## src/rtl/traffic_phase_ctrl.sv

```systemverilog
// rtl/traffic_phase_ctrl.sv - N-approach actuated intersection phase controller
module traffic_phase_ctrl #(
  parameter int N_APPR    = 4,
  parameter int HOME      = 0,
  parameter int TICK_DIV  = 50000000,
  parameter int CNT_W     = 8,
  parameter int GREEN_MIN = 10,
  parameter int GREEN_MAX = 30,
  parameter int YELLOW_T  = 5,
  parameter int ALLRED_T  = 2
) (
  input  logic                CLOCK_50,
  input  logic                reset,
  input  logic [N_APPR-1:0]   req,
  output logic [2*N_APPR-1:0] light,
  output logic [2:0]          cur_appr,
  output logic [CNT_W-1:0]    remain,
  output logic [1:0]          state_o,
  output logic                phase_start
);

  typedef enum logic [1:0] {
    ST_GREEN  = 2'b00,
    ST_YELLOW = 2'b01,
    ST_ALLRED = 2'b10
  } state_t;

  localparam int PW = (TICK_DIV > 1) ? $clog2(TICK_DIV) : 1;
  localparam logic [PW-1:0]    PRESC_LAST = PW'(TICK_DIV - 1);
  localparam logic [CNT_W-1:0] G_MIN      = CNT_W'(GREEN_MIN);
  localparam logic [CNT_W-1:0] G_MAX      = CNT_W'(GREEN_MAX);
  localparam logic [CNT_W-1:0] Y_T        = CNT_W'(YELLOW_T);
  localparam logic [CNT_W-1:0] AR_T       = CNT_W'(ALLRED_T);
  localparam logic [CNT_W-1:0] ONE        = CNT_W'(1);

  state_t            state_q, state_d;
  logic [2:0]        cur_q, cur_d;
  logic [2:0]        nxt_q, nxt_d;
  logic [CNT_W-1:0]  elapsed_q, elapsed_d;
  logic [CNT_W-1:0]  timer_q, timer_d;
  logic [N_APPR-1:0] pend_q, pend_d;
  logic [PW-1:0]     presc_q, presc_d;
  logic              phase_start_q, phase_start_d;

  logic              tick;
  logic [CNT_W-1:0]  elapsed_inc;
  logic [N_APPR-1:0] cur_mask, home_mask, nxt_mask, dem;
  logic              req_cur;
  logic [2:0]        pick;

  // Free-running prescaler; tick is the single cycle at the top of its count
  always_comb begin
    tick    = (presc_q == PRESC_LAST);
    presc_d = tick ? '0 : presc_q + PW'(1);
  end

  // Demand vector with the home approach always requesting, and round-robin pick after cur
  always_comb begin
    cur_mask  = '0;
    home_mask = '0;
    nxt_mask  = '0;
    req_cur   = 1'b0;
    for (int i = 0; i < N_APPR; i++) begin
      cur_mask[i]  = (cur_q == 3'(i));
      nxt_mask[i]  = (nxt_q == 3'(i));
      home_mask[i] = (i == HOME);
      if (cur_q == 3'(i)) req_cur = req[i];
    end
    dem  = (pend_q | req | home_mask) & ~cur_mask;
    pick = cur_q;
    for (int k = N_APPR; k >= 1; k--) begin
      if (dem[(int'(cur_q) + k) % N_APPR]) pick = 3'((int'(cur_q) + k) % N_APPR);
    end
  end

  assign elapsed_inc = elapsed_q + ONE;

  // Phase sequencing: GREEN with gap-out/max-out, then timed YELLOW and ALLRED
  always_comb begin
    state_d       = state_q;
    cur_d         = cur_q;
    nxt_d         = nxt_q;
    elapsed_d     = elapsed_q;
    timer_d       = timer_q;
    pend_d        = pend_q | req;
    phase_start_d = 1'b0;
    case (state_q)
      ST_GREEN: begin
        if (tick) begin
          if ((dem != '0) &&
              (((elapsed_inc >= G_MIN) && !req_cur) || (elapsed_inc >= G_MAX))) begin
            state_d = ST_YELLOW;
            timer_d = Y_T;
            nxt_d   = pick;
          end else begin
            elapsed_d = (elapsed_inc >= G_MAX) ? G_MAX : elapsed_inc;
          end
        end
      end
      ST_YELLOW: begin
        if (tick) begin
          if (timer_q == ONE) begin
            state_d = ST_ALLRED;
            timer_d = AR_T;
          end else begin
            timer_d = timer_q - ONE;
          end
        end
      end
      ST_ALLRED: begin
        if (tick) begin
          if (timer_q == ONE) begin
            state_d       = ST_GREEN;
            cur_d         = nxt_q;
            elapsed_d     = '0;
            phase_start_d = 1'b1;
            pend_d        = (pend_q & ~nxt_mask) | req;
          end else begin
            timer_d = timer_q - ONE;
          end
        end
      end
      default: begin
        state_d = ST_GREEN;
      end
    endcase
  end

  // State and timer registers
  always_ff @(posedge CLOCK_50 or negedge reset) begin
    if (!reset) begin
      state_q       <= ST_GREEN;
      cur_q         <= 3'(HOME);
      nxt_q         <= 3'(HOME);
      elapsed_q     <= '0;
      timer_q       <= '0;
      pend_q        <= '0;
      presc_q       <= '0;
      phase_start_q <= 1'b0;
    end else begin
      state_q       <= state_d;
      cur_q         <= cur_d;
      nxt_q         <= nxt_d;
      elapsed_q     <= elapsed_d;
      timer_q       <= timer_d;
      pend_q        <= pend_d;
      presc_q       <= presc_d;
      phase_start_q <= phase_start_d;
    end
  end

  // Lamp codes: only the current approach may show G or Y, everything else red
  always_comb begin
    light = '0;
    for (int i = 0; i < N_APPR; i++) begin
      if ((cur_q == 3'(i)) && (state_q == ST_GREEN))       light[2*i +: 2] = 2'b00;
      else if ((cur_q == 3'(i)) && (state_q == ST_YELLOW)) light[2*i +: 2] = 2'b01;
      else                                                 light[2*i +: 2] = 2'b10;
    end
  end

  assign remain      = (state_q == ST_GREEN) ? (G_MAX - elapsed_q) : timer_q;
  assign state_o     = state_q;
  assign cur_appr    = cur_q;
  assign phase_start = phase_start_q;

endmodule

```

## config.mk

```make
export PLATFORM = asap7
export DESIGN_NAME = traffic_phase_ctrl
export DESIGN_NICKNAME = d
export VERILOG_FILES = /design/src/rtl/traffic_phase_ctrl.sv
export SDC_FILE = /design/constraint.sdc
export NUM_CORES = 1
export LEC_CHECK = 0
export BUFFER_PORTS_ARGS = -buffer_cell BUFx4_ASAP7_75t_R
export CORE_UTILIZATION = 25
export CORNER = TC
export DETAILED_ROUTE_END_ITERATION = 10
export HOLD_SLACK_MARGIN = 10.0
export PLACE_DENSITY = 0.54
export SYNTH_ARGS = -nofsm -noshare
export SYNTH_HDL_FRONTEND = slang
export SYNTH_SLANG_ARGS = --single-unit
```

## constraint.sdc

```tcl
# times in ps, capacitances in fF
create_clock -name CLOCK_50 -period 980 [get_ports CLOCK_50]
set_clock_uncertainty 20 [all_clocks]
set_input_delay 49 -clock CLOCK_50 [delete_from_list [all_inputs] [get_ports CLOCK_50]]
set_output_delay 49 -clock CLOCK_50 [all_outputs]
set_load 1 [all_outputs]
```

Word level (Yosys, flattened, before mapping) --
Cells that the tools add are included. W data, S select, Z words.
Operators by class: add/subtract/negate cells 8, $lt $le $gt $ge 6, equality and inequality tests 18, multiplexer cells 56, bitwise operators 10, reduce and logical (&&, ||, !) cells 27
Operator list (number):
- $mux W8 | 12
- $mux W2 | 14
- $add A26 B1 Y26 const B | 1
- $eq A26 B26 Y1 const B | 1
- $mux W26 | 1
- $pmux W8 S3 | 1
- $lt A3 B4 Y1 const B | 4
- $ne A2 B2 Y1 const B | 8
- $pmux W8 S2 | 1
- $mux W1 | 15
- $eq A3 B2 Y1 const B | 4
- $mux W3 | 4
- $mux W4 | 3
- $reduce_and A6 Y1 | 2
- $logic_and A1 B1 Y1 | 10
- $add A8 B1 Y8 const B | 1
- $and A4 B4 Y4 | 2
- $bmux W1 S2 | 4
- $eq A8 B1 Y1 const B | 1
- $ge A8 B4 Y1 const B | 1
- $ge A8 B5 Y1 const B | 1
- $not A4 Y4 | 2
- $or A4 B4 Y4 | 2
- $reduce_or A2 Y1 | 4
- 18 further kinds | 26
Word-level totals: flip-flop bits (word level) 55, bits of input ports 6

Depth between registers and ports, before layout --
depth in word-level cells 12, mapped depth 8, mapped depth without buffers 6

Least setup slack after synthesis --
Ideal clock, no wire load.
path type reg-to-reg, start point reg presc_q[0], end point reg elapsed_q[2], library setup time 27.4 ps, arrival time 335.2 ps, data required time 932.6 ps, path slack 597.4 ps, cell stages (with the launch flop) 8, buffers on the path 1, period minus slack after synthesis 382.6 ps, cell sequence DFFASRHQNx1 > OR4x2 > OR4x1 > BUFx6f > OR4x2 > OR2x2 > OR4x1 > AOI22x1
Between the ends: word-level cells in the longest chain between the ends 3
Ends and longest elaborated chain:
- start, declared | line 42 | logic [PW-1:0] presc_q, presc_d;
- start signal, assigned | line 147 | presc_q <= presc_d;
- $eq A26 B26 Y1 (*) | line 53 | tick = (presc_q == PRESC_LAST);
- $ne A2 B2 Y1 (no line)
- $reduce_and A5 Y1 (no line) (*)
- end signal, assigned | line 144 | elapsed_q <= elapsed_d;
- end, declared | line 39 | logic [CNT_W-1:0] elapsed_q, elapsed_d;
Every way passes the cells marked *; elsewhere a longest branch is shown, timed or not. A chain may end at the register's enable or synchronous reset.

Worst setup path in the final report --
start point reg presc_q[0], end point reg presc_q[25]
Between the ends: word-level cells in the longest chain between the ends 2
Ends and longest elaborated chain:
- $add A26 B1 Y26 or $eq A26 B26 Y1 (tied branches) | line 54, 53
- $mux W26 (*) | line 54 | presc_d = tick ? '0 : presc_q + PW'(1);
- via presc_d[25] | line 42
The timed path passes the listed nets; every way through them passes the cells marked *.

==> flow_summary.rst <==
.. list-table::
   :header-rows: 1

   * - Metric
     - Value
   * - CTS max path bufs
     - 2
   * - Number of storage elements in the synthesis netlist
     - 49
   * - Setup_tns
     - 0 ps
   * - Worst-case hold slack
     - 14.5 ps
   * - Placement-stage worst setup slack
     - 554 ps
   * - Register-to-register path setup slack
     - 550 ps
   * - Most used cells in the layout excluding fill and tap cells
     - DFFASRHQNx1_ASAP7_75t_R, TIEHIx1_ASAP7_75t_R, INVx1_ASAP7_75t_R
   * - M4 wire length
     - 65 um
   * - Overall global routing resource usage
     - 4.72%
   * - Category of the critical setup timing path
     - reg -> reg
   * - Root cell of the clock tree
     - BUFx4_ASAP7_75t_R
   * - Design Power
     - 74.0 uW
   * - Routed length per placed instance
     - 1.78 um
   * - Clock transition at the registers of the reported paths
     - 28 ps
   * - RSZ-0062 raised after global routing
     - false
   * - TritonRoute pass-1 iters
     - 2
   * - Shortest clock period the worst path allows after layout
     - 430 ps
   * - Ports placed on the boundary
     - 28
   * - Hold Path Class
     - in -> reg
   * - Fillers
     - 833
   * - M2 wire length
     - 358 um
   * - Fraction of final layout cells with drive strength greater than 1
     - 28.5%
   * - Die width
     - 15.4 um
   * - Synth Cell Area
     - 44.7 sq um
   * - Worst Hold Endpoint
     - pend_q[2]
   * - Clk Latency, worst-skew pair
     - 59 ps
   * - Number of sinks on the clock net
     - 49
   * - Cell breakdown of the critical path
     - OR4x2, OR4x1, OR4x1, OR4x1, XOR2x2, AND2x2
   * - Area of the core region
     - 176 sq um
   * - Routed wire length on M3
     - 437 um
   * - Endpoints failing hold
     - 0
   * - Data required, critical path
     - 1001 ps
   * - Average size of a mapped cell
     - 0.139 sq um
   * - CP arrival
     - 452 ps
   * - CP Max Fanout
     - 11
   * - Status
     - completed
   * - Clock H-tree levels
     - 2
   * - Detailed Route Iter0 Violations
     - 67
   * - Number of pins with negative max-slew slack in the final report
     - 0
   * - Share of the yosys chip area belonging to registers
     - 41.5%
   * - Post-Synthesis Cells
     - 321
   * - Most used DFF post-synth
     - DFFASRHQNx1_ASAP7_75t_R
   * - Leftover overflow at the end of global routing
     - 0
   * - Pin count of the biggest net entering global routing
     - 35
   * - Number of nets in the layout
     - 402
   * - Vias per cell
     - 6.45
   * - Kind of end point of the critical path
     - register
   * - Overall die area
     - 236 sq um
   * - Capture point of the worst reg-to-reg path
     - presc_q[25]
   * - Worst path slowest cell
     - DFFASRHQNx1_ASAP7_75t_R
   * - Tightest slew margin relative to the limit
     - 52.1%
   * - Remaining design rule violation count
     - 0
   * - Kind of start point of the critical path
     - register
   * - Routability-driven placement congestion ratio
     - 0.524
   * - Share of the clock period used by the worst path
     - 43.9%
   * - Die extent in y
     - 15.4 um
   * - Dpl hpwl
     - 648 um
   * - Effective utilization at floorplan
     - 25.3%
   * - Global-route wire length before repair
     - 1420 um
   * - Total power per unit cell area
     - 1410 nW/um^2
   * - Area Growth Syn to Fin
     - 17.6%
   * - Max VDD drop
     - 0.580 mV
   * - Number of rows created at floorplan
     - 49
   * - Yosys Warn Count
     - 1
   * - Asr flop ratio synth
     - 100%
   * - Cells on worst reg2reg path
     - 6
   * - Number of maximum-capacitance constraint violations
     - 0
   * - Max Clock Freq
     - 2320 MHz
   * - Hold_sp
     - req[2]
   * - Worst R2R Start
     - presc_q[0]
   * - Vias in the first global route
     - 3002
   * - Final setup violation count
     - 0
   * - Clock tree from TritonCTS
     - done
   * - Library cells used by synthesis
     - 41
   * - Count of antenna diodes in the layout
     - 0
   * - Transition at the pin with the smallest max-transition slack
     - 153 ps
   * - Remaining antenna violation count after routing
     - 0
   * - Leakage power of the design
     - 0.0449 uW
   * - Total vias in the final route
     - 3191
   * - Largest stage delay on the critical path
     - 80 ps
   * - Total of buffers placed on input and output ports
     - 26
   * - Total CTS buffers
     - 5
   * - Cell repeated most along the worst path
     - OR4x1_ASAP7_75t_R
   * - Min setup slack post-route
     - 550 ps
   * - Worst Hold Path Cells
     - 3
   * - Wire length after detailed routing
     - 879 um
-- synthesized netlist by cell type, types with 10 or more instances --
master | count | area [sq um]
OA21x2_ASAP7_75t_R | 20 | 2.04
AO21x1_ASAP7_75t_R | 17 | 1.49
BUFx2_ASAP7_75t_R | 10 | 0.729
INVx1_ASAP7_75t_R | 34 | 1.49
OR4x1_ASAP7_75t_R | 12 | 1.22
AND3x1_ASAP7_75t_R | 21 | 1.84
OAI21x1_ASAP7_75t_R | 17 | 1.98
AND2x2_ASAP7_75t_R | 15 | 1.31
DFFASRHQNx1_ASAP7_75t_R | 49 | 18.6
OR3x1_ASAP7_75t_R | 27 | 2.36
OR2x2_ASAP7_75t_R | 10 | 0.875
NAND2x1_ASAP7_75t_R | 21 | 1.84
-- per-layer routing --
layer	global-route usage, %	vias to the layer above	part of all wire (%)
M1	-	1220	-
M2	10.6	1824	41
M3	9.69	130	50
M4	1.29	17	7.4
M5	1.26	0	2.0
M6	0	0	0
M7	0	-	0
-- worst max-delay path: cells and delay by family (launching register included) --
family | cells | cell delay, ps
xor gates and xnor gates | 1 | 34
DFF | 1 | 80
and+or+nand+nor | 5 | 276
-- cells by family (layout without fill, tap and decap cells) --
kind of cell,after synthesis,in the layout,share of synthesized area [%]
xor gates and xnor gates,14,14,5.02
adders and majority gates,1,1,0.293
other,2,50,0.196
AOI/OAI and AO/OA,80,80,20.6
buffers and inverters,47,75,5.74
DFF,49,49,41.5
and+or+nand+nor,128,128,26.6
-- power by group --
part	total (uW)	internal (uW)	leakage, uW	switching [uW]
registers	37.0	36.9	0.00783	0.00000000000000418
logic	4.29	1.10	0.0361	3.16
clock network	32.8	14.1	0.000981	18.7
total	74.0	52.2	0.0449	21.8
-- stage by stage --
stage / std cells / utilization [%] / instance area (sq um)
5_1_grt: 495 / 29.8 / 52.6
2_1_floorplan: 369 / - / 46.8
4_1_cts: 495 / 29.8 / 52.6
3_5_place_dp: 480 / 29.0 / 51.2
6_report: 495 / 29.8 / 52.6
3_3_place_gp: 480 / 29.0 / 51.2
-- state kept, by name, indices dropped and copies added (netlist names) --
name and cells:
presc_q 26, state_o 2, phase_start 1, elapsed_q 5, cur_appr 2, nxt_q 2, timer_q 8, pend_q 3
-- area by class of cell --
cell class	count	area, sq um	share of cell area (%)
multi-input cells	223	23.5	44.7
flip-flops and latches	49	18.6	35.3
repair buffers	33	3.16	6.02
well taps	98	2.86	5.43
tie cells	50	2.19	4.16
inverters	34	1.49	2.83
clock buffers	7	0.758	1.44
clock inverters	1	0.0729	0.139
-- how the worst max path moves through the flow --
stage                   endpoint  startpoint  cells past startpoint  slack (ps)
finish               presc_q[25]  presc_q[0]                      6         550
floorplan           elapsed_q[2]  presc_q[0]                      7         597
CTS                  presc_q[25]  presc_q[0]                      6         551
global placement     presc_q[25]  presc_q[0]                      6         559
global route         presc_q[25]  presc_q[0]                      6         541
detailed placement    timer_q[1]  presc_q[0]                      6         554
-- what timing repair did --
item | CTS | global route
hold buffers | 7 | 0
resized for setup | 0 | 0
hold endpoints to repair | 52 | 0
setup endpoints to repair | 0 | 0
setup buffers | 0 | 0
Note: power is estimated with default switching activity, not from simulation.
